This design was run with a modified .lib file in place of the original IHP SG13G2 PDK's. Gate delays, capacitances and power were changed (see the excerpt below), so these are not the results of the original IHP SG13G2. The PDK's .lef, .gds and wire RC files are unchanged.

File: src/rtl/capi_res_arb.sv
// capi_res_arb: round-robin arbiter sharing one sequential resource-ID pool among num_req requesters.
// Optional macro RES_ARB_OWNER_CHECK_EN adds a per-ID owner table that flags releases by a non-owner.
module capi_res_arb #(
  parameter int num_req  = 4,
  parameter int id_width = 4,
  parameter int max_out  = 8
) (
  input  logic                       clk,
  input  logic                       reset,
  input  logic [num_req-1:0]         i_req,
  output logic [num_req-1:0]         o_gnt_v,
  output logic [id_width-1:0]        o_gnt_id,
  input  logic                       i_pool_v,
  input  logic [id_width-1:0]        i_pool_id,
  output logic                       o_pool_r,
  input  logic                       i_rel_v,
  input  logic [id_width-1:0]        i_rel_id,
  input  logic [$clog2(num_req)-1:0] i_rel_req,
  output logic                       o_free_v,
  output logic [id_width-1:0]        o_free_id,
  output logic                       o_rel_err
);

  localparam int req_w   = $clog2(num_req);
  localparam int cnt_w   = $clog2(max_out + 1);
  localparam int num_ids = 2 ** id_width;

  logic [num_req-1:0]  elig;
  logic                win_found;
  logic [req_w-1:0]    win_idx;
  logic                pop;
  int                  idx;
  logic [req_w-1:0]    rr_q, rr_d;
  logic [cnt_w-1:0]    cnt_q [num_req];
  logic [cnt_w-1:0]    cnt_d [num_req];
  logic                rel_zero;
  logic                owner_err;
  logic [num_req-1:0]  gnt_v_d, gnt_v_q;
  logic [id_width-1:0] gnt_id_q;
  logic                free_v_q;
  logic [id_width-1:0] free_id_q;
  logic                rel_err_q;

  always_comb begin
    for (int i = 0; i < num_req; i++) begin
      elig[i] = i_req[i] && (cnt_q[i] < cnt_w'(max_out));
    end
  end

  // Search starts at the rr pointer and wraps, so the first hit is the round-robin winner.
  always_comb begin
    // NOTE: every always_comb output gets a default first so no path can infer a latch.
    win_found = 1'b0;
    win_idx   = '0;
    idx       = 0;
    for (int k = 0; k < num_req; k++) begin
      idx = int'(rr_q) + k;
      if (idx >= num_req) idx = idx - num_req;
      if (!win_found && elig[idx[req_w-1:0]]) begin
        win_found = 1'b1;
        win_idx   = idx[req_w-1:0];
      end
    end
  end

  assign pop      = i_pool_v && win_found;
  assign o_pool_r = pop && !reset;

  always_comb begin
    gnt_v_d = '0;
    if (pop) gnt_v_d[win_idx] = 1'b1;
    rr_d = rr_q;
    if (pop) rr_d = (win_idx == req_w'(num_req - 1)) ? '0 : win_idx + req_w'(1);
  end

  // A release against a zero count saturates; a simultaneous pop and release cancel out.
  always_comb begin
    rel_zero = 1'b0;
    for (int i = 0; i < num_req; i++) begin
      cnt_d[i] = cnt_q[i];
      if (i_rel_v && (i_rel_req == req_w'(i)) && (cnt_q[i] == '0)) rel_zero = 1'b1;
      if (pop && (win_idx == req_w'(i))) begin
        if (!(i_rel_v && (i_rel_req == req_w'(i)) && (cnt_q[i] != '0)))
          cnt_d[i] = cnt_q[i] + cnt_w'(1);
      end else if (i_rel_v && (i_rel_req == req_w'(i)) && (cnt_q[i] != '0)) begin
        cnt_d[i] = cnt_q[i] - cnt_w'(1);
      end
    end
  end

`ifdef RES_ARB_OWNER_CHECK_EN
  logic [req_w-1:0] owner_q [num_ids];

  assign owner_err = i_rel_v && (owner_q[i_rel_id] != i_rel_req);

  always_ff @(posedge clk or posedge reset) begin
    if (reset) begin
      // NOTE: the owner table is reset like other state so the first releases after reset compare against known owners.
      for (int j = 0; j < num_ids; j++) owner_q[j] <= '0;
    end else if (pop) begin
      owner_q[i_pool_id] <= win_idx;
    end
  end
`else
  assign owner_err = 1'b0;
`endif

  always_ff @(posedge clk or posedge reset) begin
    if (reset) begin
      rr_q      <= '0;
      gnt_v_q   <= '0;
      gnt_id_q  <= '0;
      free_v_q  <= 1'b0;
      free_id_q <= '0;
      rel_err_q <= 1'b0;
      for (int i = 0; i < num_req; i++) cnt_q[i] <= '0;
    end else begin
      // NOTE: sequential state uses non-blocking assignments so every register samples pre-edge values.
      rr_q      <= rr_d;
      gnt_v_q   <= gnt_v_d;
      gnt_id_q  <= pop ? i_pool_id : '0;
      free_v_q  <= i_rel_v;
      free_id_q <= i_rel_id;
      rel_err_q <= rel_zero || owner_err;
      for (int i = 0; i < num_req; i++) cnt_q[i] <= cnt_d[i];
    end
  end

  assign o_gnt_v   = gnt_v_q;
  assign o_gnt_id  = gnt_id_q;
  assign o_free_v  = free_v_q;
  assign o_free_id = free_id_q;
  assign o_rel_err = rel_err_q;

endmodule

File: config.mk
export PLATFORM = ihp-sg13g2
export DESIGN_NAME = capi_res_arb
export DESIGN_NICKNAME = d
export VERILOG_FILES = /design/src/rtl/capi_res_arb.sv
export SDC_FILE = /design/constraint.sdc
export NUM_CORES = 1
export LEC_CHECK = 0
export BUFFER_PORTS_ARGS = -buffer_cell sg13g2_buf_2
export CAP_MARGIN = 10
export CORE_MARGIN = 30
export CORE_UTILIZATION = 55
export CTS_CLUSTER_SIZE = 8
export DETAILED_ROUTE_END_ITERATION = 10
export HOLD_SLACK_MARGIN = 0.02
export LIB_FILES = /design/modified/sg13g2_stdcell_typ_1p20V_25C.lib
export PLACE_DENSITY_LB_ADDON = 0.25
export SLEW_MARGIN = 20
export SYNTH_ARGS = -nofsm -noshare
export SYNTH_HDL_FRONTEND = slang
export SYNTH_SLANG_ARGS = --single-unit
File: constraint.sdc
create_clock -name clk -period 1.2 [get_ports clk]
set_input_delay 0 -clock clk [delete_from_list [all_inputs] [get_ports clk]]
set_output_delay 0 -clock clk [all_outputs]
set_load 0.02 [all_outputs]
File: ihp-sg13g2_excerpts/config.mk
# From ihp-sg13g2/config.mk (excerpt)
# A value set with ?= is a default, which the design's own settings replace.
export DONT_USE_CELLS += \
sg13g2_lgcp_1 \
sg13g2_sighold \
sg13g2_slgcp_1 \
sg13g2_dfrbp_2
export IO_PLACER_V ?= Metal2
export IO_PLACER_H ?= Metal3
export MIN_ROUTING_LAYER    ?= Metal2
export MAX_ROUTING_LAYER    ?= Metal5
File: ihp-sg13g2_excerpts/tech.lef
# From ihp-sg13g2/lef/sg13g2_tech.lef (excerpt)
LAYER Metal1
  TYPE ROUTING ;
  DIRECTION HORIZONTAL ;
  PITCH 0.42 ;
  WIDTH 0.16 ;
END Metal1
LAYER Metal2
  TYPE ROUTING ;
  DIRECTION VERTICAL ;
  PITCH 0.48 ;
  WIDTH 0.20 ;
END Metal2
LAYER Metal3
  TYPE ROUTING ;
  DIRECTION HORIZONTAL ;
  PITCH 0.42 ;
  WIDTH 0.20 ;
END Metal3
LAYER Metal4
  TYPE ROUTING ;
  DIRECTION VERTICAL ;
  PITCH 0.48 ;
  WIDTH 0.20 ;
END Metal4
LAYER Metal5
  TYPE ROUTING ;
  DIRECTION HORIZONTAL ;
  PITCH 0.42 ;
  WIDTH 0.20 ;
END Metal5
# From ihp-sg13g2/lef/sg13g2_stdcell.lef (excerpt)
SITE CoreSite
  CLASS CORE ;
  SIZE 0.48 BY 3.78 ;
END CoreSite
File: ihp-sg13g2_excerpts/setRC.tcl
# From ihp-sg13g2/setRC.tcl (excerpt)
# Resistance in kohm and capacitance in pF, per um of wire. Final timing uses extracted values instead.
set_layer_rc -layer Metal2 -resistance 2.53519E-03 -capacitance 1.69121E-04
set_layer_rc -layer Metal3 -resistance 1.54329E-03 -capacitance 1.82832E-04
set_layer_rc -layer Metal4 -resistance 6.31424E-04 -capacitance 1.66454E-04
set_layer_rc -layer Metal5 -resistance 6.84051E-04 -capacitance 8.57431E-05
set_wire_rc -signal -resistance 2.07259E-03 -capacitance 1.73072E-04
set_wire_rc -clock -resistance 2.48603E-03 -capacitance 1.44812E-04
File: ihp-sg13g2_excerpts/modified/cells.lib
/* Modified .lib (not the original IHP SG13G2 values) */
/* Excerpt of the modified library that the flow read. It holds, for a selection of cell families,
   the type with the most instances after synthesis. It also covers part of the worst setup path
   after layout. Delay tables are given for some arcs of that path, cut to the rows and columns near
   its slews and loads. Where several tables fit an arc's edges, the slowest sets its delay; tables
   that set no delay on this path are left out. Further tables are examples, with their first few
   index points only. Everything else is left out. */
/* /design/modified/sg13g2_stdcell_typ_1p20V_25C.lib (modified) */
library (sg13g2_stdcell_typ_1p20V_25C) {
  delay_model : table_lookup;
  capacitive_load_unit (1,pf);
  leakage_power_unit : "1pW";
  time_unit : "1ns";
  voltage_unit : "1V";
  input_threshold_pct_fall : 50;
  input_threshold_pct_rise : 50;
  nom_voltage : 1.2;
  output_threshold_pct_fall : 50;
  output_threshold_pct_rise : 50;
  slew_lower_threshold_pct_fall : 20;
  slew_lower_threshold_pct_rise : 20;
  slew_upper_threshold_pct_fall : 80;
  slew_upper_threshold_pct_rise : 80;
  power_lut_template (POWER_7x7ds1) {
    variable_1 : input_transition_time;
    variable_2 : total_output_net_capacitance;
  }
  lu_table_template (TIMING_DELAY_7x7ds1) {
    variable_1 : input_net_transition;
    variable_2 : total_output_net_capacitance;
  }
  power_lut_template (passive_POWER_7x1ds1) {
    variable_1 : input_transition_time;
  }
  cell (sg13g2_a21o_1) {
    area : 12.7008;
    pin (X) {
      direction : "output";
      function : "((A1*A2)+B1)";
      max_capacitance : 0.3;
      timing () {
        related_pin : "A2";
        timing_sense : positive_unate;
        timing_type : combinational;
        when : "!B1";
        cell_rise (TIMING_DELAY_7x7ds1) {
          index_1 ("0.0186, 0.0966");
          index_2 ("0.001, 0.0234");
          values ( \
            "0.0567429, 0.104036", \
            "0.0790004, 0.126578" \
          );
        }
      }
    }
    pin (A1) {
      direction : "input";
      capacitance : 0.00241865;
    }
    pin (A2) {
      direction : "input";
      capacitance : 0.00249853;
    }
    pin (B1) {
      direction : "input";
      capacitance : 0.00234215;
    }
  }
  cell (sg13g2_a21oi_1) {
    area : 9.072;
    cell_leakage_power : 84.713;
    pin (Y) {
      direction : "output";
      function : "!((A1*A2)+B1)";
      max_capacitance : 0.3;
    }
    pin (A1) {
      direction : "input";
      capacitance : 0.00268239;
    }
    pin (A2) {
      direction : "input";
      capacitance : 0.00271405;
    }
    pin (B1) {
      direction : "input";
      capacitance : 0.00256168;
    }
  }
  cell (sg13g2_a221oi_1) {
    area : 14.5152;
    pin (Y) {
      direction : "output";
      function : "!((A1*A2)+(B1*B2)+C1)";
      max_capacitance : 0.3;
      timing () {
        related_pin : "B1";
        timing_sense : negative_unate;
        timing_type : combinational;
        when : "(A1 * !A2 * B2 * !C1)";
        cell_rise (TIMING_DELAY_7x7ds1) {
          index_1 ("0.0186, 0.0966");
          index_2 ("0.001, 0.0234, 0.039");
          values ( \
            "0.0639419, 0.198475, 0.290637", \
            "0.0818104, 0.218387, 0.310948" \
          );
        }
      }
    }
    pin (A1) {
      direction : "input";
      capacitance : 0.00264023;
    }
    pin (A2) {
      direction : "input";
      capacitance : 0.0026722;
    }
    pin (B1) {
      direction : "input";
      capacitance : 0.00260283;
    }
    pin (B2) {
      direction : "input";
      capacitance : 0.00268833;
    }
    pin (C1) {
      direction : "input";
      capacitance : 0.00254175;
    }
  }
  cell (sg13g2_and2_1) {
    area : 9.072;
    cell_leakage_power : 97.7031;
    pin (X) {
      direction : "output";
      function : "(A*B)";
      max_capacitance : 0.3;
      timing () {
        related_pin : "A";
        timing_sense : positive_unate;
        timing_type : combinational;
        cell_rise (TIMING_DELAY_7x7ds1) {
          index_1 ("0.0186, 0.0966, 0.174");
          index_2 ("0.001, 0.0234, 0.039");
          values ( \
            "0.0358006, 0.0729443, 0.0965439", \
            "0.0531831, 0.0908523, 0.114411", \
            "0.0645899, 0.102705, 0.126386" \
          );
        }
      }
      internal_power () {
        related_pin : "B";
        rise_power (POWER_7x7ds1) {
          index_1 ("0.0186, 0.0966, 0.174");
          index_2 ("0.001, 0.0234, 0.039");
          values ( \
            "0.0068338, 0.00718577, 0.00718783", \
            "0.0066182, 0.00693328, 0.00701752", \
            "0.00657892, 0.00684157, 0.00687197" \
          );
        }
      }
    }
    pin (A) {
      direction : "input";
      capacitance : 0.00277139;
    }
    pin (B) {
      direction : "input";
      capacitance : 0.00276437;
    }
  }
  cell (sg13g2_buf_1) {
    area : 7.2576;
    cell_leakage_power : 63.9839;
    pin (X) {
      direction : "output";
      function : "A";
      max_capacitance : 0.3;
      timing () {
        related_pin : "A";
        timing_sense : positive_unate;
        timing_type : combinational;
        cell_fall (TIMING_DELAY_7x7ds1) {
          index_1 ("0.0186, 0.0966, 0.174");
          index_2 ("0.0234, 0.039");
          values ( \
            "0.0647346, 0.0856644", \
            "0.0852816, 0.106251", \
            "0.0980784, 0.119113" \
          );
        }
      }
    }
    pin (A) {
      direction : "input";
      capacitance : 0.00226339;
    }
  }
  cell (sg13g2_dfrbpq_1) {
    area : 48.9888;
    cell_leakage_power : 551.357;
    pin (Q) {
      direction : "output";
      function : "IQ";
      max_capacitance : 0.3;
      timing () {
        related_pin : "CLK";
        timing_sense : non_unate;
        timing_type : rising_edge;
        cell_rise (TIMING_DELAY_7x7ds1) {
          index_1 ("0.0186, 0.0966, 0.174");
          index_2 ("0.001, 0.0234");
          values ( \
            "0.15006, 0.212694", \
            "0.186128, 0.249314", \
            "0.21077, 0.27384" \
          );
        }
      }
    }
    pin (CLK) {
      direction : "input";
      capacitance : 0.00271429;
      internal_power () {
        rise_power (passive_POWER_7x1ds1) {
          index_1 ("0.0186, 0.0966");
          values ( \
            "0.0118201, 0.0114067" \
          );
        }
      }
    }
    pin (D) {
      direction : "input";
      capacitance : 0.00139123;
    }
    pin (RESET_B) {
      direction : "input";
      capacitance : 0.00498493;
    }
    ff (IQ,IQN) {
      clear : "RESET_B'";
      clocked_on : "CLK";
      next_state : "D";
    }
  }
  cell (sg13g2_inv_1) {
    area : 5.4432;
    cell_leakage_power : 79.384;
    pin (Y) {
      direction : "output";
      function : "!(A)";
      max_capacitance : 0.3;
      timing () {
        related_pin : "A";
        timing_sense : negative_unate;
        timing_type : combinational;
        cell_rise (TIMING_DELAY_7x7ds1) {
          index_1 ("0.0186, 0.0966");
          index_2 ("0.001, 0.0234");
          values ( \
            "0.0135727, 0.056032", \
            "0.02629, 0.0840701" \
          );
        }
      }
    }
    pin (A) {
      direction : "input";
      capacitance : 0.00249468;
    }
  }
  cell (sg13g2_mux2_1) {
    area : 18.144;
    cell_leakage_power : 266.046;
    pin (X) {
      direction : "output";
      function : "(!S*A0)+(S*A1)";
      max_capacitance : 0.3;
      timing () {
        related_pin : "A0";
        timing_sense : positive_unate;
        timing_type : combinational;
        cell_rise (TIMING_DELAY_7x7ds1) {
          index_1 ("0.0186, 0.0966, 0.174");
          index_2 ("0.001, 0.0234");
          values ( \
            "0.0505456, 0.0957274", \
            "0.0732667, 0.118661", \
            "0.0887282, 0.134694" \
          );
        }
      }
    }
    pin (A0) {
      direction : "input";
      capacitance : 0.00308641;
    }
    pin (A1) {
      direction : "input";
      capacitance : 0.00320192;
    }
    pin (S) {
      direction : "input";
      capacitance : 0.00560584;
    }
  }
  cell (sg13g2_nand2_2) {
    area : 10.8864;
    pin (Y) {
      direction : "output";
      function : "!(A*B)";
      max_capacitance : 0.6;
      timing () {
        related_pin : "B";
        timing_sense : negative_unate;
        timing_type : combinational;
        cell_fall (TIMING_DELAY_7x7ds1) {
          index_1 ("0.0186, 0.0966, 0.174");
          index_2 ("0.001, 0.0468");
          values ( \
            "0.0298504, 0.118535", \
            "0.0510464, 0.151436", \
            "0.0629464, 0.179516" \
          );
        }
      }
    }
    pin (A) {
      direction : "input";
      capacitance : 0.00682178;
    }
    pin (B) {
      direction : "input";
      capacitance : 0.00697002;
    }
  }
  cell (sg13g2_nand3_1) {
    area : 9.072;
    cell_leakage_power : 88.9285;
    pin (Y) {
      direction : "output";
      function : "!(A*B*C)";
      max_capacitance : 0.3;
      timing () {
        related_pin : "C";
        timing_sense : negative_unate;
        timing_type : combinational;
        cell_fall (TIMING_DELAY_7x7ds1) {
          index_1 ("0.0966, 0.174, 0.3294");
          index_2 ("0.001, 0.0234");
          values ( \
            "0.0737747, 0.199149", \
            "0.0889012, 0.222663", \
            "0.109692, 0.262932" \
          );
        }
      }
    }
    pin (A) {
      direction : "input";
      capacitance : 0.00351332;
    }
    pin (B) {
      direction : "input";
      capacitance : 0.00367158;
    }
    pin (C) {
      direction : "input";
      capacitance : 0.00363459;
    }
  }
  cell (sg13g2_nor2_1) {
    area : 7.2576;
    cell_leakage_power : 52.2418;
    pin (Y) {
      direction : "output";
      function : "!(A+B)";
      max_capacitance : 0.3;
      timing () {
        related_pin : "A";
        timing_sense : negative_unate;
        timing_type : combinational;
        cell_rise (TIMING_DELAY_7x7ds1) {
          index_1 ("0.0186, 0.0966, 0.174");
          index_2 ("0.001, 0.0234, 0.039");
          values ( \
            "0.0230713, 0.0951044, 0.144483", \
            "0.0360858, 0.112222, 0.161767", \
            "0.0431574, 0.127158, 0.177334" \
          );
        }
      }
    }
    pin (A) {
      direction : "input";
      capacitance : 0.00243254;
    }
    pin (B) {
      direction : "input";
      capacitance : 0.00233525;
    }
  }
  cell (sg13g2_o21ai_1) {
    area : 9.072;
    cell_leakage_power : 159.566;
    pin (Y) {
      direction : "output";
      function : "!((A1+A2)*B1)";
      max_capacitance : 0.3;
      timing () {
        related_pin : "A1";
        timing_sense : negative_unate;
        timing_type : combinational;
        cell_rise (TIMING_DELAY_7x7ds1) {
          index_1 ("0.0186, 0.0966, 0.174");
          index_2 ("0.001, 0.0234");
          values ( \
            "0.0614942, 0.205737", \
            "0.0877204, 0.235549", \
            "0.104773, 0.261064" \
          );
        }
      }
    }
    pin (A1) {
      direction : "input";
      capacitance : 0.00364127;
    }
    pin (A2) {
      direction : "input";
      capacitance : 0.00360785;
    }
    pin (B1) {
      direction : "input";
      capacitance : 0.0034664;
    }
  }
  cell (sg13g2_or3_1) {
    area : 12.7008;
    cell_leakage_power : 121.923;
    pin (X) {
      direction : "output";
      function : "(A+B+C)";
      max_capacitance : 0.3;
      timing () {
        related_pin : "A";
        timing_sense : positive_unate;
        timing_type : combinational;
        cell_rise (TIMING_DELAY_7x7ds1) {
          index_1 ("0.0186, 0.0966, 0.174");
          index_2 ("0.001, 0.0234");
          values ( \
            "0.0361516, 0.0740303", \
            "0.0590475, 0.0971471", \
            "0.0746138, 0.113325" \
          );
        }
      }
    }
    pin (A) {
      direction : "input";
      capacitance : 0.00246452;
    }
    pin (B) {
      direction : "input";
      capacitance : 0.00240125;
    }
    pin (C) {
      direction : "input";
      capacitance : 0.00228293;
    }
  }
  cell (sg13g2_xnor2_1) {
    area : 14.5152;
    cell_leakage_power : 124.651;
    pin (Y) {
      direction : "output";
      function : "!(A^B)";
      max_capacitance : 0.3;
      timing () {
        related_pin : "A";
        timing_sense : non_unate;
        timing_type : combinational;
        cell_rise (TIMING_DELAY_7x7ds1) {
          index_1 ("0.0186, 0.0966, 0.174");
          index_2 ("0.001, 0.0234");
          values ( \
            "0.0353575, 0.12117", \
            "0.0532596, 0.142079", \
            "0.0643807, 0.160139" \
          );
        }
      }
      internal_power () {
        related_pin : "B";
        rise_power (POWER_7x7ds1) {
          index_1 ("0.0186, 0.0966, 0.174");
          index_2 ("0.001, 0.0234, 0.039");
          values ( \
            "0.00811375, 0.00808003, 0.00789595", \
            "0.00776982, 0.00793062, 0.00789155", \
            "0.00777551, 0.00794484, 0.00788875" \
          );
        }
      }
    }
    pin (A) {
      direction : "input";
      capacitance : 0.00652128;
    }
    pin (B) {
      direction : "input";
      capacitance : 0.00590244;
    }
  }
}
Results with the modified .lib:
# Word level (Yosys, flattened, before mapping)
# Index checks and enable logic that the tools add are counted.
dict set report op_classes {
  addsub 16
  n_lt_le_gt_ge 14
  n_eq_ne 10
  n_mux 41
  n_reduce_logical 48
}
# cell count
set op_table {}
lappend op_table {{2-to-1 mux 4 bit} 14}
lappend op_table {{logical AND 1 bit} 26}
lappend op_table {{2-to-1 mux 2 bit} 9}
lappend op_table {{adder 4 x 1 -> 4 bit (second input constant)} 4}
lappend op_table {{zero test 4 bit} 4}
lappend op_table {{less-than comparator 4 bit (second input constant)} 4}
lappend op_table {{nonzero test 4 bit} 4}
lappend op_table {{subtractor 4 x 1 -> 4 bit (second input constant)} 4}
lappend op_table {{less-than comparator 2 x 3 -> 1 bit (second input constant)} 5}
lappend op_table {{2-to-1 mux 1 bit} 13}
lappend op_table {{greater-or-equal comparator 3 bit (second input constant)} 3}
lappend op_table {{binary-select mux 1 bit (select 2 bit)} 4}
lappend op_table {{== test 2 bit (second input constant)} 4}
lappend op_table {{!= test 2 bit (second input constant)} 4}
lappend op_table {{AND reduction 2 bit} 4}
lappend op_table {{nonzero test 2 bit} 4}
lappend op_table {{subtractor 2 x 1 -> 2 bit (second input constant)} 4}
lappend op_table {{adder 2 x 2 -> 3 bit (second input constant)} 2}
lappend op_table {{== test 2 x 1 -> 1 bit (second input constant)} 2}
lappend op_table {{zero test 1 bit} 4}
lappend op_table {{zero test 2 bit} 2}
lappend op_table {{adder 2 x 1 -> 3 bit (second input constant)} 1}
lappend op_table {{greater-or-equal comparator 2 x 3 -> 1 bit (second input constant)} 1}
lappend op_table {{adder 2 x 1 -> 2 bit (second input constant)} 1}
lappend op_table {{other kinds (2)} 2}
dict set report word_totals {
  reg_bits 32
  inputBits 18
  output_inout_bits 15
  word_cells 139
}

# Logic depth before layout (Yosys ltp)
dict set report depth {
  depth_word 19
  ltp_mapped 7
}

# Worst setup path after synthesis
# OpenSTA, ideal clock, no wires.
dict set report synth_timing {
  path_type {flip-flop to flip-flop}
  startpoint {register cnt_q[15] (netlist name)}
  endpoint {register cnt_q[3] (netlist name)}
  arrival_ns 0.934
  path_slack_ns 0.157
  stages_incl_launch_ff 7
  n_path_buf 0
  period_less_slack_ns 1.043
  path_cell_list {dfrbpq_1 > nand3b_1 > nand2_2 > a221oi_1 > nand3_1 > o21ai_1 > a21o_1}
}
dict set report synth_via {
  elab_chain_cells 18
  elab_cells_between_ends 31
  cone_classes {1 x order compare; 2 x eq/ne; 17 x mux; 11 x reduce/logical}
}
# element line
set synth_lines {}
lappend synth_lines {{start, declared} 34} ;# logic [cnt_w-1:0] cnt_q [num_req];
lappend synth_lines {{less-than comparator 4 bit *} 46} ;# elig[i] = i_req[i] && (cnt_q[i] < cnt_w'(max_out));
lappend synth_lines {{logical AND 1 bit *} 46}
lappend synth_lines {{binary-select mux 1 bit (select 2 bit)} 59} ;# if (!win_found && elig[idx[req_w-1:0]]) begin
lappend synth_lines {{2-to-1 mux 1 bit (implied by the code)} 59}
lappend synth_lines {{2-to-1 mux 1 bit} 59}
lappend synth_lines {{zero test 1 bit} 59}
lappend synth_lines {{logical AND 1 bit} 59}
lappend synth_lines {{2-to-1 mux 1 bit} 59}
lappend synth_lines {{(+2 left out)} --}
lappend synth_lines {{2-to-1 mux 1 bit} 59}
lappend synth_lines {{zero test 1 bit} 59}
lappend synth_lines {{logical AND 1 bit} 59}
lappend synth_lines {{2-to-1 mux 2 bit or 2-to-1 mux 1 bit (tied branches)} 59}
lappend synth_lines {{== test 2 bit or logical AND 1 bit (tied branches)} {82, 66}}
lappend synth_lines {{logical AND 1 bit *} 82} ;# if (pop && (win_idx == req_w'(i))) begin
lappend synth_lines {{!= test 2 bit (no line) or nonzero test 2 bit (tied branches)} --}
lappend synth_lines {{AND reduction 2 bit (no line)} --}
# Mark *: on every way between the ends. The rest lies on a longest branch, timed or not. The select of a mux whose other input is x is not followed.
# A chain may end at the register's enable or synchronous reset.

# Worst setup path in the final report
# Ends and elaborated chain as after synthesis.

# Use of the excerpt's cells after synthesis
# cell count area_um2
set synth_cell_usage {}
lappend synth_cell_usage {dfrbpq_1 32 1567.6}
lappend synth_cell_usage {inv_1 14 76.2}
lappend synth_cell_usage {xnor2_1 11 159.7}
lappend synth_cell_usage {nor2_1 11 79.8}
lappend synth_cell_usage {and2_1 10 90.7}
lappend synth_cell_usage {nand3_1 10 90.7}
lappend synth_cell_usage {o21ai_1 9 81.6}
lappend synth_cell_usage {a21oi_1 8 72.6}
lappend synth_cell_usage {mux2_1 4 72.6}
lappend synth_cell_usage {or3_1 4 50.8}
lappend synth_cell_usage {a21o_1 3 38.1}
lappend synth_cell_usage {a221oi_1 2 29.0}
lappend synth_cell_usage {nand2_2 1 10.9}
lappend synth_cell_usage {buf_1 1 7.3}
lappend synth_cell_usage {{other types (17)} 55 585.9}
lappend synth_cell_usage {total 175 3013.5}

# Worst setup path after layout, arc by arc
# With extracted wires. A load is pins plus wire; the timer also models wire resistance, so a delay can differ from the table's value at that load.
dict set report layout_path_start {
  path_type {flip-flop to flip-flop}
  launch_clk_at_ns 0.1186
}
# cell arc edges input_wire_delay_ns input_slew_ns fanout output_load_pF cell_delay_ns t_out_ns
set layout_arcs {}
lappend layout_arcs {dfrbpq_1 {CLK -> Q} {rise -> rise} 0.0000 0.0199 5 0.0169 0.1951 0.3137}
lappend layout_arcs {nand3b_1 {A_N -> Y} {rise -> rise} 0.0001 0.0735 3 0.0152 0.1064 0.4202}
lappend layout_arcs {nand2_2 {B -> Y} {rise -> fall} 0.0001 0.0763 2 0.0088 0.0620 0.4824}
lappend layout_arcs {a221oi_1 {B1 -> Y} {fall -> rise} 0.0001 0.0376 5 0.0265 0.2217 0.7041}
lappend layout_arcs {nand3_1 {C -> Y} {rise -> fall} 0.0003 0.2566 1 0.0032 0.1144 0.8188}
lappend layout_arcs {buf_1 {A -> X} {fall -> fall} 0.0000 0.0636 6 0.0353 0.0923 0.9111}
lappend layout_arcs {o21ai_1 {A1 -> Y} {fall -> rise} 0.0004 0.0690 1 0.0041 0.0987 1.0102}
lappend layout_arcs {a21o_1 {A2 -> X} {rise -> rise} 0.0000 0.0750 1 0.0030 0.0771 1.0874}
dict set report layout_capture {
  arrival_ns 1.0874
  required_ns 1.2119
  path_slack_ns 0.1245
}

Results with the modified .lib:
==> flow_metrics.tcl <==
set metrics [dict create \
    ys_seq_elements 32 \
    core_um2 5270 \
    fmaxAchievable_mhz 930 \
    ys_seq_area_share_pct 52.0 \
    drive_above_1_share_pct 19.8 \
    path_max_fanout 6 \
    syn_inst 175 \
    required_ps 1210 \
    drt-initial-drc-count 103 \
    synth_nets 193 \
    cts.sinks 32 \
    yosysUniqueCellTypes 31 \
    fp-row-count 19 \
    setup.worst_path.end_class "flip-flop" \
    hold_viol 0 \
    synth_top_area_cell "dfrbpq_1" \
    cts_max_level 3 \
    synth_flop_cell "dfrbpq_1" \
    tightest_slew_ps 257 \
    start_util_pct 57.1 \
    vias 1428 \
    grt_pass1_vias 1483 \
    fill_cells 247 \
    register_area_um2 1570 \
    tritoncts "done" \
    io_pins 33 \
    synthesis.area_um2 3010 \
    grt_setup_unrepaired "no" \
    cp-endpoint "cnt_q[3]$_DFFE_PP0P_" \
    placedCellCount 213 \
    synth.top_cell.area_share_pct 52.0 \
    hold_class "in2reg" \
    drc 0 \
    critPathLaunchType "flip-flop" \
    nets 252 \
    gr-total-overflow 0 \
    dr_wl_metal3_mm 2.49 \
    drt-wirelength-per-cell_um 24.3 \
    max_cap_violations 0 \
    dp_hpwl_mm 4.50 \
    io_buffers 32 \
    n_tap_cell 0 \
    crit_start "cnt_q[15]$_DFFE_PP0P_" \
    ir_drop_v 0.0107 \
    drv_fanout 0 \
    p_total_mw 3.50 \
    slew_viol_final 0 \
    firstDrtPassIters 4 \
    clk_latency_ps 120 \
    grt_pass1_wl_mm 9.01 \
    r2r_end "cnt_q[3]$_DFFE_PP0P_" \
    grt_max_degree 9 \
    clkSlewWorstSetupHoldPaths_ps 20 \
    r2r-start "cnt_q[15]$_DFFE_PP0P_" \
    antenna_left 0 \
    synth_area_per_cell_um2 17.2 \
    ys_warn_count 1 \
    wl_mm 5.64 \
    place_congestion 0.566 \
    ys_top_cells_by_area "dfrbpq_1 (52%), xnor2_1 (5.3%), and2_1 (3.0%)" \
    reg2regPathDepth 7 \
    arrival_ps 1090 \
    avgViaCountPerCell 6.16 \
    fin_setup_tns_ps 0 \
    area_growth_pct 20.6 \
    maxSlewHeadroom_pct 89.8 \
    die_h_um 134 \
    power_leakage_nw 132 \
    multi_input_area_um2 1360 \
    status "finished, final reports clean" \
    crit_type "reg2reg" \
    wl_metal2_mm 2.95 \
    layout_common_cells "buf_2 (33), dfrbpq_1 (32), inv_1 (14), nor2_1 (11), xnor2_1 (11)" \
    rrSetupSlack_ps 120 \
    cts_made_buffers 9 \
    fin_cells 232 \
    fin_hold_ws_ps 65.4 \
    cts.root.buffer_cell "buf_4" \
    cts_max_path_buffers 2 \
    post-route-min-period_ps 1080 \
    metal4WireLength_um 205 \
    num_antenna_cells 0 \
    fin_skew_ps 1.82 \
    setup_viol 0 \
    die_w_um 134 \
    period_share_pct 89.6 \
    powerDensity_nw_per_um2 964 \
    track_usage_pct 4.49 \
    final_common_cell "buf_2" \
    antenna_found_initial 0 \
    die_area_um2 18000 \
]
state kept, by name, indices dropped and copies added, names as in the netlist:
signal	cells
rr_q	2
o_free_id	4
o_free_v	1
o_rel_err	1
o_gnt_v	4
cnt_q	16
o_gnt_id	4
cell type report:
class | count | area share (%)
Timing Repair Buffer | 49 | 13.7
Sequential cell | 32 | 43.1
Multi-Input combinational cell | 128 | 37.5
Inverter | 14 | 2.10
Clock buffer | 9 | 3.59
worst max-delay path, stage by stage (launching register included):
cell and delay (ps):
dfrbpq_1 200, nand3b_1 110, nand2_2 60, a221oi_1 220
nand3_1 110, buf_1 90, o21ai_1 100, a21o_1 80
Yosys cell counts (all sizes together), types with 2 or more instances:
master and instances:
dfrbpq 32, xnor2 11, and2 10, nand3b 2, a221oi 2, nand3 10
nor2b 8, or3 5, nor2 11, a21oi 8, nand2 9, a22oi 5
nand4 4, o21ai 9, nor3 6, nor4 8, inv 14, nand2b 7
a21o 3, mux2 4
metrics by stage:
step | util, % | cell area (µm²) | worst slack (ps)
floorplan | - | 3010 | 157
global placement | 63.5 | 3350 | 144
detailed placement | 63.5 | 3350 | 101
CTS | 68.7 | 3630 | 91.2
global route | 68.9 | 3630 | 16.5
finish | 68.9 | 3630 | 125
cell families (layout without fill, tap and decap cells):
group,count (synthesis),in the layout,share of synthesized area (%)
XOR/XNOR,12,12,5.78
AO/OA/AOI/OAI,27,27,9.15
AND/OR/NAND/NOR,84,84,26.6
flip-flops,32,32,52.0
multiplexers,5,5,3.67
buffers and inverters,15,72,2.77
layer usage:
| layer | global-route usage [%] | part of all wire [%] | vias to the layer above |
|---|---|---|---|
| Metal1 | - | - | 761 |
| Metal2 | 10.9 | 52 | 621 |
| Metal3 | 7.41 | 44 | 46 |
| Metal4 | 0 | 3.6 | 0 |
| Metal5 | 0 | 0 | - |
worst min path at each step:
stage / to / slack, ps / startpoint / depth (start not counted)
5_1_grt: o_rel_err$_DFF_PP0_ / 70 / i_rel_req[1] / 3
3_3_place_gp: o_free_id[1]$_DFF_PP0_ / 70 / i_rel_id[1] / 1
3_5_place_dp: o_free_id[0]$_DFF_PP0_ / 70 / i_rel_id[0] / 1
4_1_cts: o_rel_err$_DFF_PP0_ / 60 / i_rel_req[1] / 3
6_report: o_rel_err$_DFF_PP0_ / 70 / i_rel_req[1] / 3
2_1_floorplan: o_free_id[0]$_DFF_PP0_ / 30 / i_rel_id[0] / 0
repair_timing:
item,in CTS,in global routing
hold buffers,9,0
endpoints found under the setup margin,0,2
setup buffers,0,1
gates resized for setup,0,0
hold endpoints to repair,10,0
power breakdown:
group          internal [mW]  switching (mW)
logic                  0.398           0.430
clock network          0.220           0.222
registers               2.01           0.221
total                   2.63           0.873
Power figures use the tool's default switching activity.
